==> config.mk <==
export PLATFORM = asap7
export DESIGN_NAME = vid_timing_gen_flat
export DESIGN_NICKNAME = d
export VERILOG_FILES = /design/src/rtl/vid_timing_gen_if.sv /design/src/rtl/vid_timing_gen.sv /design/src/flat_wrapper.sv
export SDC_FILE = /design/constraint.sdc
export NUM_CORES = 1
export LEC_CHECK = 0
export ABC_AREA = 0
export BUFFER_PORTS_ARGS = -buffer_cell BUFx3_ASAP7_75t_R
export CORE_ASPECT_RATIO = 1.4
export CORE_MARGIN = 2
export CORE_UTILIZATION = 55
export CORNER = WC
export DETAILED_ROUTE_END_ITERATION = 7
export PLACE_DENSITY = 0.85
export SKIP_CTS_REPAIR_TIMING = 1
export SYNTH_ARGS = -nofsm -noshare
export SYNTH_HDL_FRONTEND = slang
export SYNTH_SLANG_ARGS = --single-unit
==> constraint.sdc <==
# times in ps, capacitances in fF
create_clock -name tmds_clk -period 1030 [get_ports tmds_clk]
set_clock_uncertainty 5 [all_clocks]
set_input_delay 206 -clock tmds_clk [delete_from_list [all_inputs] [get_ports tmds_clk]]
set_output_delay 206 -clock tmds_clk [all_outputs]
set_load 5 [all_outputs]
==> src/rtl/vid_timing_gen_if.sv <==
// Video timing bundle between the timing generator (master) and its sink
// (slave). The sink raises frame_start when a new frame's data is available
// and receives counters, sync/blanking flags and status.
// Optional feature macro: VTG_FREERUN_EN adds the freerun status signal.
interface vid_timing_gen_if #(
    parameter int CW = 12
);
    logic          frame_start;
    logic [CW-1:0] hcount;
    logic [CW-1:0] vcount;
    logic          hsync;
    logic          vsync;
    logic          de;
    logic          hblnk;
    logic          vblnk;
    logic          frame_done;
    logic          busy;
`ifdef VTG_FREERUN_EN
    logic          freerun;
`endif

    modport master (
`ifdef VTG_FREERUN_EN
        output freerun,
`endif
        input  frame_start,
        output hcount, vcount, hsync, vsync, de, hblnk, vblnk, frame_done, busy
    );

    modport slave (
`ifdef VTG_FREERUN_EN
        input  freerun,
`endif
        output frame_start,
        input  hcount, vcount, hsync, vsync, de, hblnk, vblnk, frame_done, busy
    );
endinterface

==> src/rtl/vid_timing_gen.sv <==
// Video timing generator. A frame_start pulse arms a start delay, after which
// one full frame of hcount/vcount is produced together with sync, data-enable
// and blanking flags delayed by OUT_LAT register stages. A frame_start seen
// while a frame runs is remembered and chains the next frame through ARM.
// Optional feature macro: VTG_FREERUN_EN -- when defined, an IDLE period of
// FREERUN_TIMEOUT cycles without frame_start starts a frame on its own and
// raises freerun for it.
module vid_timing_gen #(
    parameter int CW          = 12,
    parameter int H_ACTIVE    = 1280,
    parameter int H_FP        = 110,
    parameter int H_SYNC      = 40,
    parameter int H_BP        = 220,
    parameter int V_ACTIVE    = 720,
    parameter int V_FP        = 5,
    parameter int V_SYNC      = 5,
    parameter int V_BP        = 20,
    parameter int START_DELAY = 33000,
    parameter int DW          = 16,
    parameter bit HS_POL      = 1'b0,
    parameter bit VS_POL      = 1'b0,
    parameter int OUT_LAT     = 2
`ifdef VTG_FREERUN_EN
    ,
    parameter int FREERUN_TIMEOUT = 49500
`endif
) (
    input logic              tmds_clk,
    input logic              sys_rst_n,
    vid_timing_gen_if.master vif
);

    localparam int HT = H_ACTIVE + H_FP + H_SYNC + H_BP;
    localparam int VT = V_ACTIVE + V_FP + V_SYNC + V_BP;

    localparam logic [CW-1:0] H_LAST = CW'(HT - 1);
    localparam logic [CW-1:0] V_LAST = CW'(VT - 1);
    localparam logic [CW-1:0] H_ACT  = CW'(H_ACTIVE);
    localparam logic [CW-1:0] V_ACT  = CW'(V_ACTIVE);
    localparam logic [CW-1:0] HS_BEG = CW'(H_ACTIVE + H_FP);
    localparam logic [CW-1:0] HS_END = CW'(H_ACTIVE + H_FP + H_SYNC);
    localparam logic [CW-1:0] VS_BEG = CW'(V_ACTIVE + V_FP);
    localparam logic [CW-1:0] VS_END = CW'(V_ACTIVE + V_FP + V_SYNC);
    localparam logic [DW-1:0] DLY_LAST = DW'(START_DELAY - 1);

    localparam logic [1:0] ST_IDLE = 2'd0;
    localparam logic [1:0] ST_ARM  = 2'd1;
    localparam logic [1:0] ST_RUN  = 2'd2;

    typedef struct packed {
        logic hsync;
        logic vsync;
        logic de;
        logic hblnk;
        logic vblnk;
    } vid_flags_t;

    // Idle/reset flag levels with polarity applied: sink sees blanking.
    localparam vid_flags_t FLAGS_RST = '{
        hsync: HS_POL, vsync: ~VS_POL, de: 1'b0, hblnk: 1'b0, vblnk: 1'b1
    };

    logic [1:0]    state_q, state_d;
    logic [DW-1:0] dly_q, dly_d;
    logic [CW-1:0] hcount_q, hcount_d;
    logic [CW-1:0] vcount_q, vcount_d;
    logic          pending_q, pending_d;
    logic          frame_done_q, frame_done_d;
    logic          busy_q, busy_d;
    vid_flags_t    raw_flags;
    vid_flags_t    pipe_q [OUT_LAT];
    vid_flags_t    pipe_d [OUT_LAT];
    logic          run;

`ifdef VTG_FREERUN_EN
    localparam int TW = (FREERUN_TIMEOUT > 1) ? $clog2(FREERUN_TIMEOUT) : 1;
    localparam logic [TW-1:0] TO_LAST = TW'(FREERUN_TIMEOUT - 1);

    logic [TW-1:0] idle_cnt_q, idle_cnt_d;
    logic          freerun_q, freerun_d;
`endif

    // Next-state logic: FSM, start delay, pixel/line counters and frame chaining.
    always_comb begin
        // NOTE: every variable gets a default before the case so that no path
        // leaves it unassigned, which would otherwise infer a latch.
        state_d   = state_q;
        dly_d     = dly_q;
        hcount_d  = '0;
        vcount_d  = '0;
        pending_d = pending_q;
`ifdef VTG_FREERUN_EN
        freerun_d  = freerun_q;
        idle_cnt_d = '0;
`endif
        case (state_q)
            ST_IDLE: begin
                if (vif.frame_start) begin
                    state_d = ST_ARM;
                    dly_d   = '0;
`ifdef VTG_FREERUN_EN
                    freerun_d = 1'b0;
                end else if (idle_cnt_q == TO_LAST) begin
                    state_d   = ST_RUN;
                    freerun_d = 1'b1;
                end else begin
                    idle_cnt_d = idle_cnt_q + TW'(1);
`endif
                end
            end
            ST_ARM: begin
                // frame_start is deliberately not looked at: the delay never restarts.
                dly_d = dly_q + DW'(1);
                if (dly_q == DLY_LAST) begin
                    state_d = ST_RUN;
                end
            end
            ST_RUN: begin
                pending_d = pending_q | vif.frame_start;
                hcount_d  = hcount_q + CW'(1);
                vcount_d  = vcount_q;
                if (hcount_q == H_LAST) begin
                    hcount_d = '0;
                    if (vcount_q == V_LAST) begin
                        vcount_d  = '0;
                        pending_d = 1'b0;
                        // A frame_start on the frame-end cycle itself also chains.
                        if (pending_q || vif.frame_start) begin
                            state_d = ST_ARM;
                            dly_d   = '0;
`ifdef VTG_FREERUN_EN
                            freerun_d = 1'b0;
`endif
                        end else begin
                            state_d = ST_IDLE;
                        end
                    end else begin
                        vcount_d = vcount_q + CW'(1);
                    end
                end
            end
            default: state_d = ST_IDLE;
        endcase
        // Status is derived from next values so it lines up with the counters.
        frame_done_d = (state_d == ST_RUN) && (hcount_d == H_LAST) && (vcount_d == V_LAST);
        busy_d       = (state_d != ST_IDLE);
    end

    // Raw timing flags for the current counter values, polarity applied.
    always_comb begin
        run             = (state_q == ST_RUN);
        raw_flags.de    = run && (hcount_q < H_ACT) && (vcount_q < V_ACT);
        raw_flags.hblnk = (hcount_q >= H_ACT);
        raw_flags.vblnk = (vcount_q >= V_ACT) || !run;
        raw_flags.hsync = (run && (hcount_q >= HS_BEG) && (hcount_q < HS_END)) ^ HS_POL;
        raw_flags.vsync = (!run || ((vcount_q >= VS_BEG) && (vcount_q < VS_END))) ^ VS_POL;
    end

    // Output delay line: stage 0 takes the raw flags, later stages shift.
    always_comb begin
        pipe_d[0] = raw_flags;
        for (int i = 1; i < OUT_LAT; i++) begin
            pipe_d[i] = pipe_q[i-1];
        end
    end

    // State registers with synchronous active-low reset.
    always_ff @(posedge tmds_clk) begin
        // NOTE: sequential state uses non-blocking assignments so every flop
        // samples the pre-edge values regardless of statement order.
        if (!sys_rst_n) begin
            state_q      <= ST_IDLE;
            dly_q        <= '0;
            hcount_q     <= '0;
            vcount_q     <= '0;
            pending_q    <= 1'b0;
            frame_done_q <= 1'b0;
            busy_q       <= 1'b0;
            // NOTE: the delay-line stages are reset too, otherwise stale
            // sync/enable levels would leak out for OUT_LAT cycles after reset.
            for (int i = 0; i < OUT_LAT; i++) begin
                pipe_q[i] <= FLAGS_RST;
            end
`ifdef VTG_FREERUN_EN
            idle_cnt_q <= '0;
            freerun_q  <= 1'b0;
`endif
        end else begin
            state_q      <= state_d;
            dly_q        <= dly_d;
            hcount_q     <= hcount_d;
            vcount_q     <= vcount_d;
            pending_q    <= pending_d;
            frame_done_q <= frame_done_d;
            busy_q       <= busy_d;
            pipe_q       <= pipe_d;
`ifdef VTG_FREERUN_EN
            idle_cnt_q <= idle_cnt_d;
            freerun_q  <= freerun_d;
`endif
        end
    end

    assign vif.hcount     = hcount_q;
    assign vif.vcount     = vcount_q;
    assign vif.frame_done = frame_done_q;
    assign vif.busy       = busy_q;
    assign vif.hsync      = pipe_q[OUT_LAT-1].hsync;
    assign vif.vsync      = pipe_q[OUT_LAT-1].vsync;
    assign vif.de         = pipe_q[OUT_LAT-1].de;
    assign vif.hblnk      = pipe_q[OUT_LAT-1].hblnk;
    assign vif.vblnk      = pipe_q[OUT_LAT-1].vblnk;
`ifdef VTG_FREERUN_EN
    assign vif.freerun    = freerun_q;
`endif

endmodule

==> src/flat_wrapper.sv <==
// flat-port wrapper written by rule: the top's interface ports become plain ports
module vid_timing_gen_flat 
#(
    parameter int CW          = 12,
    parameter int H_ACTIVE    = 1280,
    parameter int H_FP        = 110,
    parameter int H_SYNC      = 40,
    parameter int H_BP        = 220,
    parameter int V_ACTIVE    = 720,
    parameter int V_FP        = 5,
    parameter int V_SYNC      = 5,
    parameter int V_BP        = 20,
    parameter int START_DELAY = 33000,
    parameter int DW          = 16,
    parameter bit HS_POL      = 1'b0,
    parameter bit VS_POL      = 1'b0,
    parameter int OUT_LAT     = 2

)
  (tmds_clk, sys_rst_n, vif_frame_start, vif_hcount, vif_vcount, vif_hsync, vif_vsync, vif_de, vif_hblnk, vif_vblnk, vif_frame_done, vif_busy);
  vid_timing_gen_if #(.CW(CW)) vif_i ();
  input logic tmds_clk;
  input logic sys_rst_n;
  input wire logic [$bits(vif_i.frame_start)-1:0] vif_frame_start;
  output wire logic [$bits(vif_i.hcount)-1:0] vif_hcount;
  output wire logic [$bits(vif_i.vcount)-1:0] vif_vcount;
  output wire logic [$bits(vif_i.hsync)-1:0] vif_hsync;
  output wire logic [$bits(vif_i.vsync)-1:0] vif_vsync;
  output wire logic [$bits(vif_i.de)-1:0] vif_de;
  output wire logic [$bits(vif_i.hblnk)-1:0] vif_hblnk;
  output wire logic [$bits(vif_i.vblnk)-1:0] vif_vblnk;
  output wire logic [$bits(vif_i.frame_done)-1:0] vif_frame_done;
  output wire logic [$bits(vif_i.busy)-1:0] vif_busy;
  assign vif_i.frame_start = vif_frame_start;
  assign vif_hcount = vif_i.hcount;
  assign vif_vcount = vif_i.vcount;
  assign vif_hsync = vif_i.hsync;
  assign vif_vsync = vif_i.vsync;
  assign vif_de = vif_i.de;
  assign vif_hblnk = vif_i.hblnk;
  assign vif_vblnk = vif_i.vblnk;
  assign vif_frame_done = vif_i.frame_done;
  assign vif_busy = vif_i.busy;
  vid_timing_gen #(.CW(CW), .H_ACTIVE(H_ACTIVE), .H_FP(H_FP), .H_SYNC(H_SYNC), .H_BP(H_BP), .V_ACTIVE(V_ACTIVE), .V_FP(V_FP), .V_SYNC(V_SYNC), .V_BP(V_BP), .START_DELAY(START_DELAY), .DW(DW), .HS_POL(HS_POL), .VS_POL(VS_POL), .OUT_LAT(OUT_LAT)) u_core (.tmds_clk(tmds_clk), .sys_rst_n(sys_rst_n), .vif(vif_i));
endmodule
==> asap7_excerpts/config.mk <==
# Some lines of asap7/config.mk
# A value set with ?= is a default, which the design's own settings replace.
export DONT_USE_CELLS          = *x1p*_ASAP7* *xp*_ASAP7*
export DONT_USE_CELLS          += SDF* ICG*
export PLACE_DENSITY ?= 0.60
export MIN_ROUTING_LAYER       ?= M2
export MIN_CLK_ROUTING_LAYER   ?= M4
export MAX_ROUTING_LAYER       ?= M7
==> asap7_excerpts/tech.lef <==
# Some lines of asap7/lef/asap7_tech_1x_201209.lef
LAYER M1
  TYPE ROUTING ;
  DIRECTION VERTICAL ;
  PITCH 0.036 ;
  WIDTH 0.018 ;
END M1
LAYER M2
  TYPE ROUTING ;
  DIRECTION HORIZONTAL ;
  WIDTH 0.018 ;
  PITCH 0.045 0.036 ;
END M2
LAYER M3
  TYPE ROUTING ;
  DIRECTION VERTICAL ;
  PITCH 0.036 ;
  WIDTH 0.018 ;
END M3
LAYER M4
  TYPE ROUTING ;
  DIRECTION HORIZONTAL ;
  PITCH 0.048 ;
  WIDTH 0.024 ;
END M4
LAYER M5
  TYPE ROUTING ;
  DIRECTION VERTICAL ;
  PITCH 0.048 ;
  WIDTH 0.024 ;
END M5
LAYER M6
  TYPE ROUTING ;
  DIRECTION HORIZONTAL ;
  PITCH 0.064 ;
  WIDTH 0.032 ;
END M6
LAYER M7
  TYPE ROUTING ;
  DIRECTION VERTICAL ;
  PITCH 0.064 ;
  WIDTH 0.032 ;
  TYPE ROUTING ;
  DIRECTION VERTICAL ;
END M7
# Some lines of asap7/lef/asap7sc7p5t_28_R_1x_220121a.lef
SITE asap7sc7p5t
  CLASS CORE ;
  SIZE 0.054 BY 0.270 ;
END asap7sc7p5t
==> asap7_excerpts/setRC.tcl <==
# Some lines of asap7/setRC.tcl
# Resistance in kohm and capacitance in fF, per um of wire. Final timing uses extracted values instead.
set_layer_rc -layer M2 -resistance 4.62311E-02 -capacitance 1.84542E-01
set_layer_rc -layer M3 -resistance 3.63251E-02 -capacitance 1.53955E-01
set_layer_rc -layer M4 -resistance 2.03083E-02 -capacitance 1.89434E-01
set_layer_rc -layer M5 -resistance 1.93005E-02 -capacitance 1.71593E-01
set_layer_rc -layer M6 -resistance 1.18619E-02 -capacitance 1.76146E-01
set_layer_rc -layer M7 -resistance 1.25311E-02 -capacitance 1.47030E-01
set_wire_rc -signal -resistance 3.23151E-02 -capacitance 1.73323E-01
set_wire_rc -clock -resistance 5.13971E-02 -capacitance 1.44549E-01
==> asap7_excerpts/cells.lib <==
/* Excerpt of the cell library that the flow read, with its values unchanged. Cells: for some kinds
   of gate, the type with the most instances after synthesis (run 1). Some cells of the worst setup
   path after layout (run 1) are included. Delay tables are given for some arcs of that path, cut to
   the rows and columns near its slews and loads. Of an arc's conditions, only those that set its
   delay on the path are kept. Units and nominal conditions, the same in each file, are given once.
   Everything else is left out. */
/* asap7/lib/NLDM/asap7sc7p5t_INVBUF_RVT_SS_nldm_220122.lib.gz */
library (asap7sc7p5t_INVBUF_RVT_SS_nldm_211120) {
  delay_model : table_lookup;
  capacitive_load_unit (1,ff);
  leakage_power_unit : "1pW";
  time_unit : "1ps";
  voltage_unit : "1V";
  nom_temperature : 100;
  nom_voltage : 0.63;
  operating_conditions (PVT_0P63V_100C) {
    process : 1;
    temperature : 100;
    voltage : 0.63;
  }
  cell (INVx1_ASAP7_75t_R) {
    area : 0.04374;
    leakage_power () {
      value : 707.158;
    }
    pin (Y) {
      direction : output;
      function : "!A";
    }
    pin (A) {
      direction : input;
      capacitance : 0.578766;
    }
  }
}
/* asap7/lib/NLDM/asap7sc7p5t_OA_RVT_SS_nldm_211120.lib.gz */
library (asap7sc7p5t_OA_RVT_SS_nldm_211120) {
  lu_table_template (delay_template_7x7_x1) {
    variable_1 : input_net_transition;
    variable_2 : total_output_net_capacitance;
  }
  cell (OA21x2_ASAP7_75t_R) {
    area : 0.10206;
    pin (Y) {
      direction : output;
      function : "(A1 * B) + (A2 * B)";
      timing () {
        related_pin : "A2";
        timing_sense : positive_unate;
        timing_type : combinational;
        cell_fall (delay_template_7x7_x1) {
          index_1 ("20, 40, 80");
          index_2 ("2.88, 5.76, 11.52");
          values ( \
            "45.5464, 54.2292, 69.3836", \
            "51.7218, 60.1648, 75.3019", \
            "62.3002, 71.2346, 86.4536" \
          );
        }
      }
    }
    pin (A1) {
      direction : input;
      capacitance : 0.513005;
    }
    pin (A2) {
      direction : input;
      capacitance : 0.542924;
    }
    pin (B) {
      direction : input;
      capacitance : 0.531608;
    }
  }
}
/* asap7/lib/NLDM/asap7sc7p5t_SEQ_RVT_SS_nldm_220123.lib */
library (asap7sc7p5t_SEQ_RVT_SS_nldm_220123) {
  lu_table_template (delay_template_7x7) {
    variable_1 : input_net_transition;
    variable_2 : total_output_net_capacitance;
  }
  cell (DFFHQNx1_ASAP7_75t_R) {
    area : 0.2916;
    leakage_power () {
      value : 3148.24;
    }
    pin (QN) {
      direction : output;
      function : "IQN";
      timing () {
        related_pin : "CLK";
        timing_sense : non_unate;
        timing_type : rising_edge;
        cell_fall (delay_template_7x7) {
          index_1 ("40, 80, 160");
          index_2 ("5.76, 11.52");
          values ( \
            "121.647, 152.842", \
            "132.27, 163.476", \
            "147.19, 178.431" \
          );
        }
      }
    }
    pin (CLK) {
      direction : input;
      capacitance : 0.446638;
    }
    pin (D) {
      direction : input;
      capacitance : 0.524726;
    }
    ff (IQN,IQNN) {
      clocked_on : "CLK";
      next_state : "!D";
    }
  }
}
/* asap7/lib/NLDM/asap7sc7p5t_SIMPLE_RVT_SS_nldm_211120.lib.gz */
library (asap7sc7p5t_SIMPLE_RVT_SS_nldm_211120) {
  lu_table_template (delay_template_7x7_x1) {
    variable_1 : input_net_transition;
    variable_2 : total_output_net_capacitance;
  }
  cell (AND2x2_ASAP7_75t_R) {
    area : 0.08748;
    leakage_power () {
      value : 2258.46;
    }
    pin (Y) {
      direction : output;
      function : "(A * B)";
    }
    pin (A) {
      direction : input;
      capacitance : 0.447496;
    }
    pin (B) {
      direction : input;
      capacitance : 0.490388;
    }
  }
  cell (AND2x4_ASAP7_75t_R) {
    area : 0.1458;
    pin (Y) {
      direction : output;
      function : "(A * B)";
      timing () {
        related_pin : "B";
        timing_sense : positive_unate;
        timing_type : combinational;
        cell_rise (delay_template_7x7_x1) {
          index_1 ("10, 20, 40");
          index_2 ("2.88, 5.76, 11.52");
          values ( \
            "28.371, 33.9928, 43.9533", \
            "31.7077, 37.3114, 47.2811", \
            "37.8685, 43.4613, 53.421" \
          );
        }
      }
    }
    pin (A) {
      direction : input;
      capacitance : 0.952813;
    }
    pin (B) {
      direction : input;
      capacitance : 0.914873;
    }
  }
  cell (OR5x1_ASAP7_75t_R) {
    area : 0.11664;
    pin (Y) {
      direction : output;
      function : "(A) + (B) + (C) + (D) + (E)";
      timing () {
        related_pin : "C";
        timing_sense : positive_unate;
        timing_type : combinational;
        cell_fall (delay_template_7x7_x1) {
          index_1 ("40, 80");
          index_2 ("0.72, 1.44, 2.88");
          values ( \
            "73.5133, 80.5999, 91.7795", \
            "80.0134, 87.1486, 98.3086" \
          );
        }
      }
      timing () {
        related_pin : "E";
        timing_sense : positive_unate;
        timing_type : combinational;
        cell_fall (delay_template_7x7_x1) {
          index_1 ("40, 80");
          index_2 ("2.88, 5.76");
          values ( \
            "95.0801, 113.129", \
            "100.183, 118.266" \
          );
        }
      }
    }
    pin (A) {
      direction : input;
      capacitance : 0.483058;
    }
    pin (B) {
      direction : input;
      capacitance : 0.434739;
    }
    pin (C) {
      direction : input;
      capacitance : 0.433194;
    }
    pin (D) {
      direction : input;
      capacitance : 0.434474;
    }
    pin (E) {
      direction : input;
      capacitance : 0.47167;
    }
  }
  cell (XNOR2x2_ASAP7_75t_R) {
    area : 0.16038;
    leakage_power () {
      value : 3279.96;
    }
    pin (Y) {
      direction : output;
      function : "(A * B) + (!A * !B)";
    }
    pin (A) {
      direction : input;
      capacitance : 0.902191;
    }
    pin (B) {
      direction : input;
      capacitance : 0.858791;
    }
  }
  cell (XOR2x2_ASAP7_75t_R) {
    area : 0.16038;
    pin (Y) {
      direction : output;
      function : "(A * !B) + (!A * B)";
      timing () {
        related_pin : "B";
        timing_sense : negative_unate;
        timing_type : combinational;
        when : "A";
        cell_rise (delay_template_7x7_x1) {
          index_1 ("40, 80");
          index_2 ("1.44, 2.88, 5.76");
          values ( \
            "59.9333, 65.8999, 76.2168", \
            "69.838, 75.7896, 86.1243" \
          );
        }
      }
    }
    pin (A) {
      direction : input;
      capacitance : 0.847255;
    }
    pin (B) {
      direction : input;
      capacitance : 0.901156;
    }
  }
}
== Word-level counts from Yosys, hierarchy flattened ==
Cells that the tools add are included.
Storage, ports and cells
  memory bits (read-only): 0
  word-level logic and storage cells: 74
  memories kept: 0
  bits in latches: 0
  bits of input ports: 3
  flip-flop bits (word level): 55
  RAM bits: 0
  output and inout port bits: 31
Cells by class
  muxes and demuxes: 18
  $mul: 0
  order comparisons: 8
  add/sub/neg operators: 3
  div/mod/pow operators: 0
  reduce and logical (&&, ||, !) cells: 15
  equal/unequal tests: 12
  shift operators: 0
  bitwise operators: 1
Operator list (count)
  $mux 16: 4
  $mux 12: 5
  $pmux 16 s3: 1
  $add 12x1->12 const B: 2
  $eq 12x10->1 const B: 2
  $eq 12x11->1 const B: 2
  $ge 12x10->1 const B: 2
  $ge 12x11->1 const B: 2
  $lt 12x10->1 const B: 2
  $lt 12x11->1 const B: 2
  $add 16x1->16 const B: 1
  $eq 16x16->1 const B: 1
  $mux 2: 4
  $ne 2x2->1 const B: 4
  $logic_and 1x1->1: 7
  $pmux 2 s3: 1
  $reduce_and 5->1: 1
  $eq 2x2->1 const B: 2
  $logic_or 1x1->1: 3
  $mux 1: 3
  $reduce_bool 3->1: 1
  $eq 2x1->1 const B: 1
  $logic_not 2->1: 1
  $reduce_bool 2->1: 1
  other kinds (2): 2

== Longest topological paths before layout ==
Gate-level depths: netlist (run 1).
  word-level depth: 8
  gate-level depth with buffers: 11
  mapped depth without buffers: 7

== Worst setup path after synthesis (run 1) ==
No wires, ideal clock.
  path kind: flip-flop to flip-flop
  start: register u_core.hcount_q[6], in the netlist u_core.vif.hcount[6]
  end: register u_core.dly_q[13]
  setup slack: 436.8 ps
  arrival time: 560.5 ps
  required time: 997.4 ps
  library setup time: 27.6 ps
  clock period less this slack: 593.2 ps
  cell stages (with the launch flop): 10
  path buffers: 2
  path through: DFFHQNx1 > BUFx3 > OR4x1 > OR5x1 > OR3x1 > OA21x2 > BUFx4f > OR5x1 > XOR2x2 > AND2x4
Between the ends
  word-level cells in the longest chain between the ends: 3
Ends and longest elaborated chain
  start, declared: line vid_timing_gen.sv:65  | logic [CW-1:0] hcount_q, hcount_d;
  start signal, assigned: line vid_timing_gen.sv:191  | hcount_q <= hcount_d;
  $eq 12x11->1: line vid_timing_gen.sv:122  | if (hcount_q == H_LAST) begin
  $ne 2x2->1 (no source line)
  $reduce_and 5->1 (no source line)
  end signal, assigned: line vid_timing_gen.sv:190  | dly_q <= dly_d;
  end, declared: line vid_timing_gen.sv:64  | logic [DW-1:0] dly_q, dly_d;
No other way between the ends.
A chain may end at the register's enable or synchronous reset.

== Worst setup path in the final report (run 1) ==
Same ends and word-level chain as after synthesis.

== The excerpt's cells in the synthesized netlist (run 1) ==
Cells by type
  DFFHQNx1: count 55, area of all instances 16.038 µm²
  INVx1: count 45, area of all instances 1.968 µm²
  AND2x2: count 29, area of all instances 2.537 µm²
  XNOR2x2: count 17, area of all instances 2.726 µm²
  OR5x1: count 8, area of all instances 0.933 µm²
  OA21x2: count 5, area of all instances 0.510 µm²
  XOR2x2: count 4, area of all instances 0.642 µm²
  AND2x4: count 1, area of all instances 0.146 µm²
  other types (18): count 161, area of all instances 15.499 µm²
  total: count 325, area of all instances 40.999 µm²

== Slew, load and delay along the final worst setup path (run 1) ==
Loads are pin plus wire capacitance. Wire resistance can move a delay away from a plain table lookup.
Start of the path
  path kind: flip-flop to flip-flop
  launch clock arrival: 90.9 ps
Arcs
  DFFHQNx1: pins CLK to QN, edges rise to fall, wire delay to the input 0.0 ps, input slew 78.8 ps, fanout 8, load capacitance 5.80 fF, cell delay 132.1 ps
  OR4x1: pins B to Y, edges fall to fall, wire delay to the input 0.3 ps, input slew 83.6 ps, fanout 3, load capacitance 2.59 fF, cell delay 83.1 ps
  OR5x1: pins E to Y, edges fall to fall, wire delay to the input 0.2 ps, input slew 43.4 ps, fanout 4, load capacitance 3.08 fF, cell delay 96.6 ps
  OR3x1: pins C to Y, edges fall to fall, wire delay to the input 0.5 ps, input slew 52.4 ps, fanout 2, load capacitance 1.21 fF, cell delay 55.6 ps
  OA21x2: pins A2 to Y, edges fall to fall, wire delay to the input 0.1 ps, input slew 24.8 ps, fanout 10, load capacitance 6.36 fF, cell delay 56.9 ps
  OR5x1: pins C to Y, edges fall to fall, wire delay to the input 0.7 ps, input slew 43.3 ps, fanout 3, load capacitance 2.53 fF, cell delay 89.5 ps
  XOR2x2: pins B to Y, edges fall to rise, wire delay to the input 0.1 ps, input slew 46.3 ps, fanout 1, load capacitance 1.02 fF, cell delay 59.7 ps
  AND2x4: pins B to Y, edges rise to rise, wire delay to the input 0.1 ps, input slew 17.5 ps, fanout 1, load capacitance 0.65 fF, cell delay 26.5 ps
At the end point
  arrival time: 692.9 ps
  required time: 1094.8 ps
  setup slack: 401.9 ps

==> flow_summary.toml, run 1 <==
[run_status]
outcome = "completed"

[routing]
route.detailed.wl_per_inst_um = 1.73
ant_nets = 0
drt-initial-drc-count = 62
num_vias = 2758
avgViaCountPerCell = 6.57
pre_antenna_drt_iters = 3
wirelength_um = 725
drcViolationCount = 0

[pwr]
power.leakage_uw = 0.642
ir_worst_vdd_v = 0.000566
intPower_uw = 59.3
total_power_uw = 76.8
power.share.combinational_pct = 3.3
ratio_of_total_power_to_cell_area_nw_per_um2 = 1700
power.switching_fraction_pct = 21.9
clock_share_of_power_pct = 31.5
power.switching_uw = 16.8
sequentialPowerShare_pct = 65.2

[critical_path]
critical_path.reg2reg.endpoint = "u_core.dly_q[13]"
slowest_delay_ps = 132
critPathMaxFanout = 10
cp.depth = 7
setup.worst_path.end_class = "flop"
cp_cell_sequence = "OR4x1 -> OR5x1 -> OR3x1 -> OA21x2 -> OR5x1 -> XOR2x2 -> AND2x4"
worst_r2r_path_depth = 7
critPathSlowestCell = "DFFHQNx1"
cp_data_required_time_ps = 1095
critical_path_arrival_ps = 693
critical-path-top-delay-family = "simple AND/OR/NAND/NOR gates"
crit_type = "flop to flop"
critPathMostFrequentCell = "OR5x1"
crit_path_start_kind = "flop"
cp_num_buf_inv = 0
rrSetupSlack_ps = 402
worstReg2RegStart = "u_core.vif.hcount[6]"

[floorplanning]
floorplan.initialDensity_pct = 56.7
fp.dieW_um = 11.3
core_region_area_um2 = 72.3
ios = 34
design.die.area_um2 = 161
die-height_um = 14.2
row_count = 37

[layout]
diodes = 0
area_growth_syn_to_layout_pct = 10.4
layout.filler_cells = 364
nets = 348
layout_cell_share_with_drive_strength_beyond_1_pct = 32.9

[sta]
finalHoldViolCount = 0
rsz0062_at_grt = "false"
maximum_operating_frequency_ghz = 1.59
fin_crit_ps = 628
worst_slew_margin_rel_pct = 53.9
timing_worst_slew_pin_value_ps = 148
setup_viol_count_final = 0
setup_total_negative_slack_ps = 0
drv_slew = 0
layout_worst_path_cycle_share_pct = 61.0

[logic_synthesis]
top_area_cell_type_share_of_the_netlist_area_pct = 39.1
postSynthRegisterBits = 55
most_frequent_cells_after_synthesis = "DFFHQNx1, INVx1, AND2x2, AND3x1, XNOR2x2"
yosysWarningCount = 1
yosysTopAreaCell = "DFFHQNx1"
synth_cells = 325
synth_area_per_cell_um2 = 0.126
post_synthesis_net_count = 328
synth.yosys.seq_area_share_pct = 39.1
netlist_area_um2 = 41.0
yosysUniqueCellTypes = 26
post-synth-top-count-cell = "DFFHQNx1"
dominantRegCellSynth = "DFFHQNx1"
netlist_top_cells_area = "DFFHQNx1, XNOR2x2, AND2x2"
async_flop_share_pct = 0

[global_route]
groute.layer.m2.usage_pct = 10.6
grt_busiest_layer = "M3"
all_layer_gr_usage_pct = 5.71
grtUsagem4_pct = 2.75
pin_count_of_the_biggest_net_entering_global_routing = 18
grt_use_m3_pct = 12.5
grt_first_pass_wirelength_mm = 1.18
overflow = 0
grt_pass1_vias = 2546

[job]
number_of_maximum_capacitance_violations = 0

[clock_network]
h-tree-depth = 2
cts-root-to-sink-buffers = 2
numClockSinks = 55
path_clk_slew_ps = 79
cts_inserted_buffers = 5
clk_root_buffer_cell = "BUFx2"
clkLatencyLatePin_ps = 93
tritoncts = "built"

[min_path]
start_point_of_the_worst_hold_path = "u_core.pipe_d[3]"
hold-path-cell-count = 1
timing.hold.worst_endpoint = "u_core.vif.vsync"
hold_path_class = "flop to flop"

[placed_design]
io_buffers = 33
place.detailed.hpwl_um = 578
gp_congestion = 0.561
==> through the flow <==
step           worst slack (ps)  hold WS [ps]  util (%)  instances  area, µm²
2_1_floorplan               437          62.4         -        325       41.0
3_3_place_gp                428          62.6      61.6        412       44.5
3_5_place_dp                422          62.8      61.6        412       44.5
4_1_cts                     405          60.9      62.6        420       45.3
5_1_grt                     392          61.8      62.6        420       45.3
6_report                    402          60.8      62.6        420       45.3
==> per-layer routing <==
layer  vias to the layer above  routed length (µm)
M7                           -                   0
M1                        1125                   -
M6                           0                   0
M5                           0                  24
M2                        1458                 242
M3                         149                 381
M4                          26                  76
==> state kept, by name, indices dropped and copies added (netlist names), 2 cells and up <==
register,count
u_core.dly_q,16
u_core.vif.hcount,12
u_core.vif.vcount,12
u_core.pipe_d,5
u_core.state_q,2
==> worst max-delay path by stage <==
stage,start,to
after global placement,u_core.vif.hcount[6],u_core.dly_q[13]
after detailed placement,u_core.vif.hcount[6],u_core.dly_q[13]
after global routing,u_core.vif.hcount[6],u_core.dly_q[13]
after floorplan,u_core.vif.hcount[6],u_core.dly_q[13]
after CTS,u_core.vif.hcount[6],u_core.dly_q[13]
final,u_core.vif.hcount[6],u_core.dly_q[13]
==> final cells by class <==
| class | count | area, µm² | share of cell area (%) |
|---|---|---|---|
| sequential | 55 | 16.0 | 35.4 |
| inverter | 45 | 1.97 | 4.35 |
| clock buffer | 7 | 0.685 | 1.51 |
| clock inverter | 1 | 0.0729 | 0.161 |
| tap | 74 | 2.16 | 4.77 |
| multi-input combinational | 205 | 21.4 | 47.4 |
| timing repair buffer | 33 | 2.89 | 6.38 |
==> logic make-up after synthesis <==
logic type / Yosys count / synth area share, %
flip-flops: 55 / 39.1
AND/OR/NAND/NOR: 143 / 33.4
XOR/XNOR: 21 / 8.21
AO/OA/AOI/OAI: 41 / 10.7
buffers and inverters: 65 / 8.57
==> power groups by stage <==
stage	sequential, µW	combinational [µW]	clock, µW
6_report	50.1	2.52	24.2
5_1_grt	50.2	2.65	25.8
4_1_cts	50.1	2.54	24.5
3_5_place_dp	52.2	2.54	0
3_3_place_gp	52.2	2.51	0
2_1_floorplan	52.1	2.25	0
==> cells in the final DEF, fill, tap and decap left out, types with 5 or more instances in the layout <==
cell type and instances:
AND2x2 29, NAND2x1 13, OR2x2 8, NOR3x1 6, OR4x1 8, OR3x1 14, AO21x1 11, BUFx2 5
OR5x1 8, BUFx3 33, OAI21x1 12, INVx1 45, NOR2x1 14, XNOR2x2 17, OA211x2 9, OA21x2 5
AND3x1 26, AND4x1 12, DFFHQNx1 55
No activity file was read; power rests on OpenSTA's default activity.
==> inputs of run 2 (changes only) <==
clock period = 646 ps   (was 1030 ps; I/O delays follow)
==> flow_summary.toml, run 2 (synthesis results as in run 1) <==
[pwr]
ir_worst_vdd_v = 0.00110
total_power_uw = 121
ratio_of_total_power_to_cell_area_nw_per_um2 = 2660
power.leakage_uw = 0.646

[sta]
finalHoldViolCount = 0
timing_worst_slew_pin_value_ps = 149
worst_slew_margin_rel_pct = 53.4
fin_crit_ps = 605
layout_worst_path_cycle_share_pct = 93.7
maximum_operating_frequency_ghz = 1.65
drv_slew = 0
setup_total_negative_slack_ps = 0
rsz0062_at_grt = "false"
setup_viol_count_final = 0

[routing]
drcViolationCount = 0
drt-initial-drc-count = 84
pre_antenna_drt_iters = 4
num_vias = 2774
wirelength_um = 733
avgViaCountPerCell = 6.57
ant_nets = 0
route.detailed.wl_per_inst_um = 1.74

[placed_design]
place.detailed.hpwl_um = 576
gp_congestion = 0.560
io_buffers = 33
placedCellCount = 415

[layout]
top_register = "u_core.dly_q"
finalCoreUtilization_pct = 62.8
finish.cell_count_without_fillers = 422
layout_cell_share_with_drive_strength_beyond_1_pct = 33.3
diodes = 0
largest_reg_flops = 16
final_cell_mix = "DFFHQNx1, INVx1, BUFx3, AND2x2, AND3x1"
final_common_cell = "DFFHQNx1"
area_growth_syn_to_layout_pct = 10.7
nets = 351

[global_route]
all_layer_gr_usage_pct = 5.57
grt_first_pass_wirelength_mm = 1.16
pin_count_of_the_biggest_net_entering_global_routing = 18
grt_pass1_vias = 2543
overflow = 0

[critical_path]
critical_path.reg2reg.endpoint = "u_core.dly_q[13]"
critPathSlowestCell = "DFFHQNx1"
worstReg2RegStart = "u_core.vif.hcount[9]"
cp_data_required_time_ps = 711
crit_path_start_kind = "flop"
crit_path_end = "u_core.dly_q[13]"
slowest_delay_ps = 117
critical_path_arrival_ps = 670
critPathMaxFanout = 10
setup.worst_path.end_class = "flop"
crit_path_start = "u_core.vif.hcount[9]"
critPathMostFrequentCell = "OR5x1"
crit_type = "flop to flop"
rrSetupSlack_ps = 41
cp_cell_sequence = "OR4x1 -> OR5x1 -> OR3x1 -> OA21x2 -> OR5x1 -> XOR2x2 -> AND2x4"
worst_r2r_path_depth = 7

[floorplanning]
design.die.area_um2 = 161
die-height_um = 14.2
core_region_area_um2 = 72.3
ios = 34
floorplan.initialDensity_pct = 56.7
row_count = 37
fp.dieW_um = 11.3

[clock_network]
clkLatencyLatePin_ps = 89
cts_inserted_buffers = 5
numClockSinks = 55
cts-root-to-sink-buffers = 2
clk_root_buffer_cell = "BUFx2"
h-tree-depth = 2
tritoncts = "built"
path_clk_slew_ps = 74

[run_status]
outcome = "completed"

[min_path]
hold_path_class = "flop to flop"

[job]
number_of_maximum_capacitance_violations = 0
[run 2: changes by cell type in the layout (fill, tap and decap cells not counted)]
cell   before  now
BUFx2       5    8
INVx3       1    0
[run 2: final cells by class]
cell class | count | area (µm²)
multi-input cells | 205 | 21.4
inverters | 45 | 1.97
flip-flops and latches | 55 | 16.0
fillers | 371 | 26.9
well taps | 74 | 2.16
clock buffers | 7 | 0.685
repair buffers | 36 | 3.11
[run 2: report_power, final]
group | switching [µW] | total (µW) | internal (µW)
combinational | 1.98 | 3.73 | 1.26
clock | 23.9 | 37.5 | 13.6
sequential | 0.425 | 79.8 | 79.2
[run 2: worst max-delay path: cells and delay by family (launching register included)]
family | cells | cell delay, ps
xor+xnor | 1 | 60
compound gates | 1 | 56
simple gates | 5 | 348
flops | 1 | 117
[run 2: how the worst min path moves through the flow]
stage                startpoint               end  slack (ps)  cells after the start
4_1_cts        u_core.pipe_d[3]  u_core.vif.vsync          61                      1
6_report       u_core.pipe_d[3]  u_core.vif.vsync          61                      1
3_3_place_gp   u_core.pipe_d[0]  u_core.vif.vblnk          63                      1
2_1_floorplan  u_core.pipe_d[0]  u_core.vif.vblnk          62                      1
5_1_grt               sys_rst_n  u_core.vif.vsync          61                      2
3_5_place_dp   u_core.pipe_d[3]  u_core.vif.vsync          63                      1
[run 2: metrics by stage]
step / hold WS, ps / cell area, µm² / setup slack [ps]
after global routing: 61.2 / 45.4 / 25.5
after detailed placement: 62.8 / 44.7 / 54.4
after global placement: 62.6 / 44.7 / 61.3
after CTS: 61.0 / 45.4 / 42.2
after floorplan: 62.4 / 41.0 / 52.8
final: 60.6 / 45.4 / 41.0
[run 2: routing by layer]
| metal | up-vias | global-route usage, % | routed length, µm |
|---|---|---|---|
| M7 | - | 0 | 0 |
| M5 | 0 | 1.48 | 22 |
| M2 | 1481 | 10.1 | 251 |
| M6 | 0 | 0 | 0 |
| M1 | 1130 | - | - |
| M3 | 139 | 12.8 | 392 |
| M4 | 24 | 2.39 | 66 |
==> inputs of run 3 (changes only) <==
CORE_UTILIZATION = 50   (was 55)
PLACE_DENSITY = 0.79   (was 0.85)
RECOVER_POWER = 25   (was not set)
==> flow_summary.toml, run 3 (synthesis results as in run 1) <==
[layout]
largest_reg_flops = 16
final_cell_mix = "DFFHQNx1, INVx1, AND2x2, AND3x1, BUFx3"
layout_cell_share_with_drive_strength_beyond_1_pct = 33.5
nets = 351
area_growth_syn_to_layout_pct = 11.6
final_common_cell = "DFFHQNx1"
diodes = 0
top_register = "u_core.dly_q"
final_design_area_no_fill_um2 = 45.8
finish.cell_count_without_fillers = 427

[clock_network]
tritoncts = "built"
clk_root_buffer_cell = "BUFx2"
numClockSinks = 55
path_clk_slew_ps = 82
cts_inserted_buffers = 5
cts-root-to-sink-buffers = 2
clkLatencyLatePin_ps = 93
h-tree-depth = 2

[routing]
pre_antenna_drt_iters = 3
avgViaCountPerCell = 6.39
drt-initial-drc-count = 90
ant_nets = 0
drcViolationCount = 0
route.detailed.wl_per_inst_um = 1.73
wirelength_um = 739
num_vias = 2728

[critical_path]
critPathSlowestCell = "DFFHQNx1"
setup.worst_path.end_class = "flop"
cp_cell_sequence = "OR4x1 -> OR5x1 -> OR3x1 -> OA21x2 -> OR5x1 -> XOR2x2 -> AND2x4"
critical-path-top-delay-family = "simple AND/OR/NAND/NOR gates"
critPathMaxFanout = 10
critical_path_arrival_ps = 682
crit_path_start_kind = "flop"
cp_num_buf_inv = 0
cp_data_required_time_ps = 713
critPathMostFrequentCell = "OR5x1"
crit_type = "flop to flop"
slowest_delay_ps = 119

[floorplanning]
fp.dieW_um = 11.7
floorplan.initialDensity_pct = 51.5
row_count = 39
ios = 34
core_region_area_um2 = 79.6
die-height_um = 14.7
design.die.area_um2 = 171

[global_route]
grt_first_pass_wirelength_mm = 1.18
all_layer_gr_usage_pct = 5.28
grt_pass1_vias = 2573
pin_count_of_the_biggest_net_entering_global_routing = 18
overflow = 0

[pwr]
intPower_uw = 102
power.share.combinational_pct = 2.8
total_power_uw = 131
power.switching_fraction_pct = 21.4
ratio_of_total_power_to_cell_area_nw_per_um2 = 2860
power.switching_uw = 28.0
clock_share_of_power_pct = 36.1
power.leakage_uw = 0.647
ir_worst_vdd_v = 0.00113
sequentialPowerShare_pct = 61.1

[sta]
fin_crit_ps = 615
hold-worst-slack_ps = 56.0
timing_worst_slew_pin_value_ps = 141
worst_slew_margin_rel_pct = 56.1
drv_slew = 0
maximum_operating_frequency_ghz = 1.63
finalHoldViolCount = 0
setup_total_negative_slack_ps = 0
rsz0062_at_grt = "false"
setup_viol_count_final = 0
layout_worst_path_cycle_share_pct = 95.2

[min_path]
hold_path_class = "flop to flop"

[placed_design]
dpl-instance-area_um2 = 44.8
placedCellCount = 419
place.detailed.hpwl_um = 587
io_buffers = 33
gp_congestion = 0.580

[run_status]
outcome = "completed"

[job]
number_of_maximum_capacitance_violations = 0
run 3: cell types whose count changed in the layout (fill, tap and decap cells not counted), sizes merged:
cell,before,now
INV,45,46
run 3: layout make-up:
| cell class | count | area (µm²) |
|---|---|---|
| clock inverter | 1 | 0.102 |
| tap | 78 | 2.27 |
| multi-input combinational | 205 | 21.4 |
| timing repair buffer | 36 | 3.00 |
| inverter | 45 | 1.97 |
| fill | 410 | 33.9 |
| clock buffer | 7 | 0.919 |
| sequential | 55 | 16.0 |
run 3: worst register-to-register path: cells and delay by family (launching register included):
kind | cells | stage delay [ps]
AO/OA/AOI/OAI | 1 | 57
XOR/XNOR | 1 | 60
flip-flops | 1 | 119
AND/OR/NAND/NOR | 5 | 354
run 3: worst paths after layout:
| check | slack [ps] | endpoint | startpoint | depth (start not counted) |
|---|---|---|---|---|
| max | 31 | u_core.dly_q[13] | u_core.vif.hcount[9] | 7 |
| min | 56 | u_core.vif.vsync | u_core.pipe_d[3] | 1 |
| max reg2reg | 31 | u_core.dly_q[13] | u_core.vif.hcount[9] | 7 |
| min reg2reg | 56 | u_core.vif.vsync | u_core.pipe_d[3] | 1 |
run 3: per-layer routing:
layer | part of all wire [%] | wire [µm] | GRT usage (%) | up-vias
M7 | 0 | 0 | 0 | -
M6 | 0 | 0 | 0 | 0
M5 | 3.4 | 25 | 1.77 | 0
M4 | 8.4 | 62 | 2.18 | 22
M3 | 52 | 387 | 11.5 | 123
M2 | 36 | 265 | 10.1 | 1452
M1 | - | - | - | 1131
run 3: through the flow:
stage                     worst slack, ps  utilization, %
after detailed placement             52.1            56.3
final                                31.1            57.5
after global placement               60.6            56.3
after CTS                            34.3            57.6
after floorplan                      52.8               -
after global routing                 18.8            57.5
run 3: power groups by stage:
stage,clock (µW),sequential (µW),combinational (µW)
after floorplan,0,83.0,3.34
after global placement,0,83.1,3.72
after detailed placement,0,83.1,3.73
after CTS,47.8,79.9,3.74
after global routing,50.1,80.0,3.87
final,47.3,79.8,3.65
